==> config.mk <==
export PLATFORM = ihp-sg13g2
export DESIGN_NAME = mult_seq
export DESIGN_NICKNAME = d
export VERILOG_FILES = /design/src/rtl/mult_seq_pkg.sv /design/src/rtl/mult_seq_bit_counter.sv /design/src/rtl/mult_seq.sv
export SDC_FILE = /design/constraint.sdc
export NUM_CORES = 1
export LEC_CHECK = 0
export BUFFER_PORTS_ARGS = -buffer_cell sg13g2_buf_2
export CAP_MARGIN = 10
export CORE_ASPECT_RATIO = 2
export CORE_UTILIZATION = 35
export CTS_CLUSTER_SIZE = 8
export DETAILED_ROUTE_END_ITERATION = 10
export PLACE_DENSITY = 0.51
export SYNTH_ARGS = -nofsm -noshare
export SYNTH_HDL_FRONTEND = slang
export SYNTH_SLANG_ARGS = --single-unit
==> constraint.sdc <==
create_clock -name clk -period 1.6 [get_ports clk]
set_clock_uncertainty 0.2 [all_clocks]
set_input_delay 0.4 -clock clk [delete_from_list [all_inputs] [get_ports clk]]
set_output_delay 0.4 -clock clk [all_outputs]
set_load 0.01 [all_outputs]
==> src/rtl/mult_seq_pkg.sv <==
// Shared definitions for the sequential multiplier: FSM encoding, default
// operand width and the iteration-counter width helper.
package Pkg_Global;

  localparam int N_DEFAULT = 4;

  typedef enum logic [1:0] {
    IDLE = 2'd0,
    RUN  = 2'd1,
    DONE = 2'd2
  } state_t;

  // Counter must index iterations 0..n-1.
  function automatic int cnt_w(input int n);
    return (n < 2) ? 1 : $clog2(n);
  endfunction

endpackage

==> src/rtl/mult_seq_bit_counter.sv <==
// bit_counter: up-counter with synchronous clear/enable, async active-low
// reset, and a flag that is high while the count equals TC.
module bit_counter #(
  parameter int           W  = 2,
  parameter logic [W-1:0] TC = '1
) (
  input  logic         clk,
  input  logic         rst,
  input  logic         i_clr,
  input  logic         i_en,
  output logic [W-1:0] o_count,
  output logic         o_tc
);

  logic [W-1:0] r_count;

  // Count enabled cycles; clear has priority over enable.
  always_ff @(posedge clk or negedge rst) begin
    if (!rst)       r_count <= '0;
    else if (i_clr) r_count <= '0;
    else if (i_en)  r_count <= r_count + 1'b1;
  end

  assign o_count = r_count;
  assign o_tc    = (r_count == TC);

endmodule

==> src/rtl/mult_seq.sv <==
// mult_seq: shift-add multiplier, one iteration per cycle, N iterations.
// Start-to-done latency N+1 cycles; product held until the next completion.
// Build option MULT_SEQ_SIGNED_EN: two's-complement operands (magnitude
// loop plus final conditional negation); undefined gives an unsigned build.
module mult_seq
  import Pkg_Global::*;
#(
  parameter int N = N_DEFAULT
) (
  input  logic           clk,
  input  logic           rst,
  input  logic           start,
  input  logic [N-1:0]   multiplicand,
  input  logic [N-1:0]   multiplier,
  output logic [2*N-1:0] product,
  output logic           done,
  output logic           busy
);

  localparam int CW = cnt_w(N);
  localparam int PW = 2 * N;

  state_t        r_state;
  logic [PW-1:0] r_mcand;
  logic [N-1:0]  r_mplr;
  logic [PW-1:0] r_acc;
  logic [PW-1:0] r_product;
  logic          r_done;
  logic          r_busy;

  logic [N-1:0]  w_opa;
  logic [N-1:0]  w_opb;
  logic [PW-1:0] w_acc_next;
  logic [PW-1:0] w_result;
  logic [CW-1:0] w_cnt;
  logic          w_tc;

`ifdef MULT_SEQ_SIGNED_EN
  logic r_neg;
  logic w_neg;

  // Magnitudes fit unsigned in N bits, including the most negative value.
  assign w_opa = multiplicand[N-1] ? (~multiplicand + {{(N-1){1'b0}}, 1'b1}) : multiplicand;
  assign w_opb = multiplier[N-1]   ? (~multiplier   + {{(N-1){1'b0}}, 1'b1}) : multiplier;
  assign w_neg = multiplicand[N-1] ^ multiplier[N-1];
  assign w_result = r_neg ? (~w_acc_next + {{(PW-1){1'b0}}, 1'b1}) : w_acc_next;

  // Sign of the result, captured alongside the operands.
  always_ff @(posedge clk or negedge rst) begin
    if (!rst)                         r_neg <= 1'b0;
    else if (r_state == IDLE && start) r_neg <= w_neg;
  end
`else
  assign w_opa    = multiplicand;
  assign w_opb    = multiplier;
  assign w_result = w_acc_next;
`endif

  // Accumulator value after the current iteration's conditional add.
  assign w_acc_next = r_mplr[0] ? (r_acc + r_mcand) : r_acc;

  // Iteration counter: held clear while idle, advances once per RUN cycle.
  bit_counter #(
    .W  (CW),
    .TC (CW'(N - 1))
  ) u_cnt (
    .clk     (clk),
    .rst     (rst),
    .i_clr   (r_state == IDLE),
    .i_en    (r_state == RUN),
    .o_count (w_cnt),
    .o_tc    (w_tc)
  );

  // Iteration index is kept for debug visibility only.
  logic w_unused_cnt;
  assign w_unused_cnt = ^w_cnt;

  // Control FSM with datapath registers and registered outputs.
  always_ff @(posedge clk or negedge rst) begin
    if (!rst) begin
      r_state   <= IDLE;
      r_mcand   <= '0;
      r_mplr    <= '0;
      r_acc     <= '0;
      r_product <= '0;
      r_done    <= 1'b0;
      r_busy    <= 1'b0;
    end else begin
      r_done <= 1'b0;
      case (r_state)
        IDLE: begin
          if (start) begin
            r_mcand <= {{N{1'b0}}, w_opa};
            r_mplr  <= w_opb;
            r_acc   <= '0;
            r_busy  <= 1'b1;
            r_state <= RUN;
          end
        end
        RUN: begin
          r_acc   <= w_acc_next;
          r_mcand <= r_mcand << 1;
          r_mplr  <= r_mplr >> 1;
          if (w_tc) begin
            r_product <= w_result;
            r_done    <= 1'b1;
            r_state   <= DONE;
          end
        end
        DONE: begin
          r_busy  <= 1'b0;
          r_state <= IDLE;
        end
        default: begin
          r_busy  <= 1'b0;
          r_state <= IDLE;
        end
      endcase
    end
  end

  assign product = r_product;
  assign done    = r_done;
  assign busy    = r_busy;

endmodule

==> ihp-sg13g2_excerpts/config.mk <==
# From ihp-sg13g2/config.mk (excerpt)
# A value set with ?= is a default, which the design's own settings replace.
export DONT_USE_CELLS += \
sg13g2_lgcp_1 \
sg13g2_sighold \
sg13g2_slgcp_1 \
sg13g2_dfrbp_2
export CORE_MARGIN ?= 17.5
export PLACE_DENSITY ?= 0.65
export MIN_ROUTING_LAYER    ?= Metal2
export MAX_ROUTING_LAYER    ?= Metal5
==> ihp-sg13g2_excerpts/tech.lef <==
# From ihp-sg13g2/lef/sg13g2_tech.lef (excerpt)
LAYER Metal1
  TYPE ROUTING ;
  DIRECTION HORIZONTAL ;
  PITCH 0.42 ;
  WIDTH 0.16 ;
END Metal1
LAYER Metal2
  TYPE ROUTING ;
  DIRECTION VERTICAL ;
  PITCH 0.48 ;
  WIDTH 0.20 ;
END Metal2
LAYER Metal3
  TYPE ROUTING ;
  DIRECTION HORIZONTAL ;
  PITCH 0.42 ;
  WIDTH 0.20 ;
END Metal3
LAYER Metal4
  TYPE ROUTING ;
  DIRECTION VERTICAL ;
  PITCH 0.48 ;
  WIDTH 0.20 ;
END Metal4
LAYER Metal5
  TYPE ROUTING ;
  DIRECTION HORIZONTAL ;
  PITCH 0.42 ;
  WIDTH 0.20 ;
END Metal5
# From ihp-sg13g2/lef/sg13g2_stdcell.lef (excerpt)
SITE CoreSite
  CLASS CORE ;
  SIZE 0.48 BY 3.78 ;
END CoreSite
==> ihp-sg13g2_excerpts/setRC.tcl <==
# From ihp-sg13g2/setRC.tcl (excerpt)
# kohm/um and pF/um, for estimates until the routed wires are extracted.
set_layer_rc -layer Metal2 -resistance 2.53519E-03 -capacitance 1.69121E-04
set_layer_rc -layer Metal3 -resistance 1.54329E-03 -capacitance 1.82832E-04
set_layer_rc -layer Metal4 -resistance 6.31424E-04 -capacitance 1.66454E-04
set_layer_rc -layer Metal5 -resistance 6.84051E-04 -capacitance 8.57431E-05
set_wire_rc -signal -resistance 2.07259E-03 -capacitance 1.73072E-04
set_wire_rc -clock -resistance 2.48603E-03 -capacitance 1.44812E-04
==> ihp-sg13g2_excerpts/cells.lib <==
/* Excerpt of the cell library that the flow read, with its values unchanged. Cells: for some kinds
   of gate, the type with the most instances after synthesis. Some cells of the worst setup path
   after layout are included. Some of that path's arcs have their delay table, in full. Where
   several tables fit an arc's edges, the slowest sets its delay; tables that set no delay on this
   path are left out. Other cells, attributes and tables are omitted. */
/* ihp-sg13g2/lib/sg13g2_stdcell_typ_1p20V_25C.lib */
library (sg13g2_stdcell_typ_1p20V_25C) {
  delay_model : table_lookup;
  capacitive_load_unit (1,pf);
  leakage_power_unit : "1pW";
  time_unit : "1ns";
  voltage_unit : "1V";
  nom_temperature : 25;
  nom_voltage : 1.2;
  operating_conditions (sg13g2_stdcell_typ_1p20V_25C) {
    process : 1;
    temperature : 25;
    voltage : 1.2;
  }
  lu_table_template (TIMING_DELAY_7x7ds1) {
    variable_1 : input_net_transition;
    variable_2 : total_output_net_capacitance;
  }
  cell (sg13g2_a221oi_1) {
    area : 14.5152;
    pin (Y) {
      direction : "output";
      function : "!((A1*A2)+(B1*B2)+C1)";
      timing () {
        related_pin : "B1";
        timing_sense : negative_unate;
        timing_type : combinational;
        when : "(A1 * !A2 * B2 * !C1)";
        cell_rise (TIMING_DELAY_7x7ds1) {
          index_1 ("0.0186, 0.0966, 0.174, 0.3294, 0.6408, 1.263, 2.5074");
          index_2 ("0.001, 0.0234, 0.039, 0.0648, 0.108, 0.18, 0.3");
          values ( \
            "0.0954356, 0.296232, 0.433787, 0.660945, 1.04095, 1.67418, 2.72955", \
            "0.122105, 0.32595, 0.464102, 0.691878, 1.0722, 1.70558, 2.76193", \
            "0.141586, 0.351917, 0.490416, 0.718543, 1.0994, 1.73289, 2.78956", \
            "0.169938, 0.40228, 0.54362, 0.772564, 1.15366, 1.78748, 2.84372", \
            "0.207464, 0.48954, 0.64349, 0.881386, 1.26593, 1.90095, 2.95675", \
            "0.254606, 0.618826, 0.801697, 1.06937, 1.4767, 2.12261, 3.17955", \
            "0.323366, 0.80188, 1.03714, 1.36095, 1.83484, 2.5348, 3.6255" \
          );
        }
      }
    }
    pin (A1) {
      direction : "input";
      capacitance : 0.00296655;
    }
    pin (A2) {
      direction : "input";
      capacitance : 0.00300247;
    }
    pin (B1) {
      direction : "input";
      capacitance : 0.00292453;
    }
    pin (B2) {
      direction : "input";
      capacitance : 0.00302059;
    }
    pin (C1) {
      direction : "input";
      capacitance : 0.0028559;
    }
  }
  cell (sg13g2_dfrbpq_1) {
    area : 48.9888;
    cell_leakage_power : 510.516;
    pin (Q) {
      direction : "output";
      function : "IQ";
    }
    pin (CLK) {
      direction : "input";
      capacitance : 0.00276968;
    }
    pin (D) {
      direction : "input";
      capacitance : 0.00141962;
    }
    pin (RESET_B) {
      direction : "input";
      capacitance : 0.00508666;
    }
    ff (IQ,IQN) {
      clear : "RESET_B'";
      clocked_on : "CLK";
      next_state : "D";
    }
  }
  cell (sg13g2_nand2_1) {
    area : 7.2576;
    cell_leakage_power : 81.2456;
    pin (Y) {
      direction : "output";
      function : "!(A*B)";
    }
    pin (A) {
      direction : "input";
      capacitance : 0.00288593;
    }
    pin (B) {
      direction : "input";
      capacitance : 0.00297812;
    }
  }
  cell (sg13g2_nand3_1) {
    area : 9.072;
    pin (Y) {
      direction : "output";
      function : "!(A*B*C)";
      timing () {
        related_pin : "A";
        timing_sense : negative_unate;
        timing_type : combinational;
        cell_fall (TIMING_DELAY_7x7ds1) {
          index_1 ("0.0186, 0.0966, 0.174, 0.3294, 0.6408, 1.263, 2.5074");
          index_2 ("0.001, 0.0234, 0.039, 0.0648, 0.108, 0.18, 0.3");
          values ( \
            "0.0439296, 0.180243, 0.273306, 0.426913, 0.684112, 1.11264, 1.82685", \
            "0.0694206, 0.217081, 0.310674, 0.464647, 0.722055, 1.15111, 1.86538", \
            "0.0856332, 0.252329, 0.347774, 0.502035, 0.759518, 1.18809, 1.90242", \
            "0.108146, 0.311207, 0.416124, 0.575859, 0.834069, 1.2623, 1.97746", \
            "0.140848, 0.401689, 0.527262, 0.708536, 0.98259, 1.41476, 2.12781", \
            "0.187646, 0.531913, 0.692326, 0.915855, 1.23504, 1.70455, 2.43509", \
            "0.254861, 0.712685, 0.926169, 1.21319, 1.61689, 2.17871, 2.99382" \
          );
        }
      }
    }
    pin (A) {
      direction : "input";
      capacitance : 0.00287977;
    }
    pin (B) {
      direction : "input";
      capacitance : 0.00300949;
    }
    pin (C) {
      direction : "input";
      capacitance : 0.00297917;
    }
  }
  cell (sg13g2_o21ai_1) {
    area : 9.072;
    cell_leakage_power : 126.64;
    pin (Y) {
      direction : "output";
      function : "!((A1+A2)*B1)";
    }
    pin (A1) {
      direction : "input";
      capacitance : 0.00337155;
    }
    pin (A2) {
      direction : "input";
      capacitance : 0.0033406;
    }
    pin (B1) {
      direction : "input";
      capacitance : 0.00320963;
    }
  }
  cell (sg13g2_xnor2_1) {
    area : 14.5152;
    pin (Y) {
      direction : "output";
      function : "!(A^B)";
      timing () {
        related_pin : "A";
        timing_sense : non_unate;
        timing_type : combinational;
        cell_rise (TIMING_DELAY_7x7ds1) {
          index_1 ("0.0186, 0.0966, 0.174, 0.3294, 0.6408, 1.263, 2.5074");
          index_2 ("0.001, 0.0234, 0.039, 0.0648, 0.108, 0.18, 0.3");
          values ( \
            "0.0543961, 0.186415, 0.276347, 0.425112, 0.673708, 1.0878, 1.77715", \
            "0.0819378, 0.218583, 0.308879, 0.457737, 0.706543, 1.12047, 1.81123", \
            "0.0990472, 0.246367, 0.337443, 0.486359, 0.735361, 1.15033, 1.8393", \
            "0.12188, 0.295512, 0.392438, 0.544284, 0.793939, 1.20834, 1.89846", \
            "0.150674, 0.374493, 0.486539, 0.652652, 0.911142, 1.32857, 2.01918", \
            "0.186094, 0.487448, 0.627663, 0.825129, 1.11529, 1.55645, 2.25615", \
            "0.232454, 0.638056, 0.827124, 1.08221, 1.43543, 1.94333, 2.70026" \
          );
        }
      }
    }
    pin (A) {
      direction : "input";
      capacitance : 0.00562179;
    }
    pin (B) {
      direction : "input";
      capacitance : 0.00508831;
    }
  }
}
Word level (Yosys, flattened, before mapping)
Cells that the tools add are included.

word-level totals
  output and inout port bits = 10
  logic and storage cells = 37
  register bits after elaboration = 34
  input port bits = 11

operators by class
  reduce and logical (&&, ||, !) cells = 6
  bitwise operators = 1
  mux-type cells = 16
  eq/ne operators = 4
  add/subtract/negate cells = 2

operators by type and width
  kind                                                                    count
  8-bit case mux with 2 select lines                                      2
  8-bit two-way mux                                                       3
  8-bit adder                                                             1
  2-bit two-way mux                                                       4
  4-bit case mux with 2 select lines                                      1
  2-bit AND reduction                                                     4
  4-bit two-way mux                                                       1
  2-bit != test (second input constant)                                   2
  2-bit case mux with 2 select lines                                      1
  1-bit two-way mux                                                       3
  2-bit by 1-bit adder with 2-bit output (second input constant)          1
  2-bit by 1-bit equality test with 1-bit output (second input constant)  1
  2-bit equality test (second input constant)                             1
  2-bit logical NOT                                                       1
  1-bit case mux with 2 select lines                                      1
  2-bit nonzero test                                                      1
  1-bit inverter                                                          1

Logic depth before layout (Yosys ltp)
  word-level depth = 3
  mapped depth = 8

Cells and area by module
A second synthesis with hierarchy kept.

unflattened totals
  cell total of the unflattened synthesis = 223
  area, all modules = 3448.4 µm²

modules (own cells, without submodules)
  module       cells an instance  area an instance (µm²)  times used
  mult_seq     214                3274.2                  1
  bit_counter  9                  174.2                   1

Worst setup path before layout
No wires, ideal clock.

  path type = reg-to-reg
  start point = register r_mcand[0]
  end point = register r_product[6] (netlist: product[6])
  clock period less this slack = 1.471 ns
  data required time = 1.275 ns
  path buffers = 0
  data arrival time = 1.145 ns
  path slack = 0.129 ns
  stages on the path, launching flop included = 8
  path through = dfrbpq_1 -> a21o_1 -> a221oi_1 -> nor3_1 -> a221oi_1 -> xnor2_1 -> a21o_1 -> nand3_1

between the ends
  longest elaborated chain between the ends = 2

ends and longest elaborated chain
  element                 RTL line         source
  start, declared         mult_seq.sv:24   logic [PW-1:0] r_mcand;
  start signal, assigned  mult_seq.sv:94   r_mcand <= {{N{1'b0}}, w_opa};
  start signal, assigned  mult_seq.sv:103  r_mcand <= r_mcand << 1;
  8-bit adder             mult_seq.sv:60   assign w_acc_next = r_mplr[0] ? (r_acc + r_mcand) : r_acc;
  8-bit two-way mux       mult_seq.sv:60
  end signal, assigned    mult_seq.sv:106  r_product <= w_result;
  end, declared           mult_seq.sv:27   logic [PW-1:0] r_product;

No other way between the ends.
A chain may end at the register's enable or synchronous reset.

Final worst setup path
Same ends and word-level chain as after synthesis.

Cells and area after synthesis, for the excerpt's cell types
cells by type
  cell              count  area of all instances (µm²)
  dfrbpq_1          34     1665.6
  nand2_1           30     217.7
  o21ai_1           29     263.1
  nand3_1           9      81.6
  xnor2_1           6      87.1
  a221oi_1          3      43.5
  other types (17)  120    1106.4
  total             231    3465.1

Slew, load and delay along the final worst setup path
Extracted parasitics: loads include the wires, and delays are computed at the effective capacitance, not at the whole load.

start of the path
  path type = reg-to-reg
  launch clock arrival = 0.2330 ns

arcs
  cell      timing arc  transitions   input wire delay (ns)  slew at the input (ns)  load capacitance (pF)  arc delay (ns)  arrival at the output (ns)
  dfrbpq_2  CLK -> Q    rise -> fall  0.0000                 0.0455                  0.0148                 0.1984          0.4314
  a21o_1    A2 -> X     fall -> fall  0.0002                 0.0356                  0.0169                 0.1532          0.5847
  a221oi_1  B2 -> Y     fall -> rise  0.0003                 0.0682                  0.0077                 0.1855          0.7706
  nor3_1    A -> Y      rise -> fall  0.0001                 0.1612                  0.0041                 0.0857          0.8564
  a221oi_1  B1 -> Y     fall -> rise  0.0000                 0.0548                  0.0096                 0.1857          1.0421
  xnor2_1   A -> Y      rise -> rise  0.0001                 0.1821                  0.0149                 0.1922          1.2344
  a21o_1    A1 -> X     rise -> rise  0.0001                 0.1582                  0.0046                 0.1483          1.3828
  nand3_1   A -> Y      rise -> fall  0.0000                 0.0368                  0.0020                 0.0559          1.4388

at the end point
  data arrival time = 1.4388 ns
  data required time = 1.5133 ns
  path slack = 0.0745 ns

==> summary by stage <==
Drt
The count of nets left with antenna violations once routing finished came out at 0. The number of vias after detailed routing is 1744. The first TritonRoute pass finished after 4 iterations. The remaining routing DRC violations is 0. The per-cell routed wire length is 24.13 um. After detailed routing, the total wire length is 6.973 mm. The wire length on Metal3 is 2.509 mm. The mean number of vias per cell is 6.035. After detailed routing, the wire length on Metal2 is 4.351 mm. After the first detailed-routing iteration, the DRC count stood at 67. The total Metal4 wirelength after detailed routing is 112 um.

Placement
After detailed placement, the total cell area comes to 3818 um^2. Summed over all nets, the half-perimeter wirelength after detailed placement is 5.380 mm. The number of input and output port buffers inserted is 20. The weighted congestion reported at the end of routability-driven placement is 0.4697.

Power
The power dissipated by switching net loads is 1094 uW. The worst-case IR drop observed on VDD is 0.008889 V. The internal power of the cells is 2313 uW. The power density over the cells is 852.8 nW/um^2. The register share of total power is 53.1%. The combinational share of power is 34.1%. The static leakage is 0.3562 uW. The total chip power is 3407 uW.

Net switching is 32.11% of the power. Of the total power, the clock network draws 12.8%.

Finish
The share of post-route cells with drive strength above 1 is 12.80%. The net count of the finished layout is 296. The design area is 3995 um^2. The area growth from synthesis to layout is 15.29%. 0 antenna diodes ended up in the layout.

Outcome
The run finished with clean final reports.

Hold path
The class of the tightest hold or removal check is register to register.

Clock network
The tree is rooted in a sg13g2_buf_4. The clock-pin slew reported for the worst setup and hold paths after clock tree synthesis is 0.05 ns. In this run the deepest clock path goes through 2 buffers.

The clock latency reported for the late side of the worst-skew pair is 0.23 ns. TritonCTS built the clock tree. TritonCTS created 9 clock buffers. The number of levels the H-tree was split into is 3. CTS saw 34 sinks.

Worst setup path
The worst setup path is captured at a register. Data on the critical path is required at its endpoint by 1.51 ns. The setup slack on the worst flop-to-flop path is 0.07 ns. STA classifies the critical path startpoint as a register.

The worst setup path is of the register to register kind. The highest fanout seen on the critical path is 4. Data on the critical path arrives at its endpoint at 1.44 ns.

STA
Derived from the worst setup path, the maximum achievable clock frequency is 0.6555 GHz. For the pin with the worst max-slew slack, the measured transition is 0.2490 ns. The hold violation count in the final report is 0.

The number of max-fanout violations in the final report is 0. The final clock period utilization by the worst path is 95.34%. Setup repair after global routing could not meet its margin everywhere. The count of final max-slew check failures is 0. Setup violations remaining at the end of the flow were counted as 0. The smallest clock period supported by the final layout is computed as 1.525 ns. The max-slew headroom at the worst pin is 90.07%.

Floorplan
Measured along the y axis, the die boundary spans 175.7 um. The die covers 18510 um^2. Pin placement for this block handled 21 I/O pins. The horizontal extent of the die is 105.4 um. The area inside the core boundary is 9536 um^2.

The initial utilization of the core area, before any placement, comes to 36.34%. The floorplan has 36 rows. The number of tap cells inserted is 0.

Yosys
The number of warnings issued by yosys is 1. The netlist area before placement is 3466 um^2. Sequential cells were found to cover 48.07% of the synthesized design area. The most used flip-flop cell after synthesis is sg13g2_dfrbpq_1.

The number of nets produced by synthesis is 242. After synthesis, the netlist uses 23 different library cells. In this run, synthesis produced a sequential element count of 34. The gate count after technology mapping is 231. The synthesized area per cell is 15.00 um^2.

Global routing
For this run the aggregate overflow at the end of global routing stands at 0. Entering global routing, the biggest net connects 9 pins. The aggregate global-route resource usage is 5.766%. The initial antenna violation count was 0. The via count of the first global-routing pass is 1744. The first-pass GRT wire length is 11.27 mm.

Run
The number of violations of the max-capacitance limit is 0.
## per-layer routing
layer / part of all wire (%) / GRT usage [%] / vias to the layer above
Metal2: 62 / 16.97 / 779
Metal3: 36 / 7.160 / 32
Metal5: 0 / 0 / -
Metal1: - / - / 933
Metal4: 1.6 / 0 / 0
## flip-flops by register name (all words and copies together), names as in the netlist
register and cells:
busy 1, done 1, product 8, r_acc 8, r_mcand 8, r_mplr 4, r_state 2, u_cnt.o_count 2
## what timing repair did
action                                  CTS  global route
endpoints found under the setup margin    0             8
resized for setup                         0             3
hold buffers                              0             0
setup buffers                             0             1
## worst max-delay path: stages (launching register included)
cell and delay (ns):
sg13g2_dfrbpq_2 0.20, sg13g2_a21o_1 0.15, sg13g2_a221oi_1 0.19, sg13g2_nor3_1 0.09
sg13g2_a221oi_1 0.19, sg13g2_xnor2_1 0.19, sg13g2_a21o_1 0.15, sg13g2_nand3_1 0.06
## path summary, 6_finish.rpt
path / from / to / cells after the start
max in group asynchronous: rst / r_mcand[4] / 2
min reg2reg: product[3] / product[3] / 2
min: product[3] / product[3] / 2
max reg2reg: r_mcand[0] / product[6] / 7
max: r_mcand[0] / product[6] / 7
min in group asynchronous: rst / product[2] / 1
## power groups by stage
stage | combinational (uW) | clock [uW] | sequential, uW
4_1_cts | 1160 | 450 | 1810
3_5_place_dp | 1160 | 0 | 1820
6_report | 1160 | 435 | 1810
3_3_place_gp | 1160 | 0 | 1820
2_1_floorplan | 747 | 0 | 1800
5_1_grt | 1330 | 489 | 1840
## per-stage QoR
stage	setup WS [ns]	utilization (%)	std cells	hold WS [ns]	setup TNS (ns)
2_1_floorplan	0.1294	-	231	0.06156	0
3_3_place_gp	0.09878	40.03	273	0.07111	0
3_5_place_dp	0.08060	40.03	273	0.07615	0
4_1_cts	0.06335	41.74	288	0.08727	0
5_1_grt	-0.03024	41.89	289	0.09832	-0.1072
6_report	0.07453	41.89	289	0.08067	0
## cell usage after synthesis (9+ instances only)
library cell / count / area (um^2)
sg13g2_dfrbpq_1: 34 / 1666
sg13g2_nand2_1: 30 / 217.7
sg13g2_o21ai_1: 29 / 263.1
sg13g2_inv_1: 15 / 81.65
sg13g2_a21oi_1: 14 / 127.0
sg13g2_and2_1: 13 / 117.9
sg13g2_nor2_1: 13 / 94.35
sg13g2_a22oi_1: 11 / 119.3
sg13g2_a21o_1: 10 / 127.0
sg13g2_buf_1: 10 / 72.58
sg13g2_nand3_1: 9 / 81.65
sg13g2_nor3_1: 9 / 81.65
## layout make-up
cell class | count | area (um^2)
clock buffer | 9 | 130.6
clock inverter | 6 | 32.66
fill | 630 | 5541
inverter | 15 | 81.65
multi-input combinational | 171 | 1642
sequential | 34 | 1667
timing repair buffer | 54 | 440.9
## cells in the final DEF, fill, tap and decap left out, types with 11 or more instances in the layout
| master | n |
|---|---|
| sg13g2_inv_1 | 21 |
| sg13g2_a21oi_1 | 14 |
| sg13g2_dfrbpq_1 | 33 |
| sg13g2_o21ai_1 | 29 |
| sg13g2_nor2_1 | 13 |
| sg13g2_buf_2 | 23 |
| sg13g2_a22oi_1 | 11 |
| sg13g2_nand2_1 | 29 |
| sg13g2_and2_1 | 13 |
| sg13g2_buf_1 | 30 |
## cell families (layout without fill, tap and decap cells)
logic type / after synthesis / after routing / share of synthesized area (%)
xor+xnor: 13 / 13 / 5.446
simple gates: 91 / 91 / 22.15
flops: 34 / 34 / 48.07
buf+inv: 26 / 84 / 4.713
compound gates: 67 / 67 / 19.62
(Power assumes the default switching activity.)
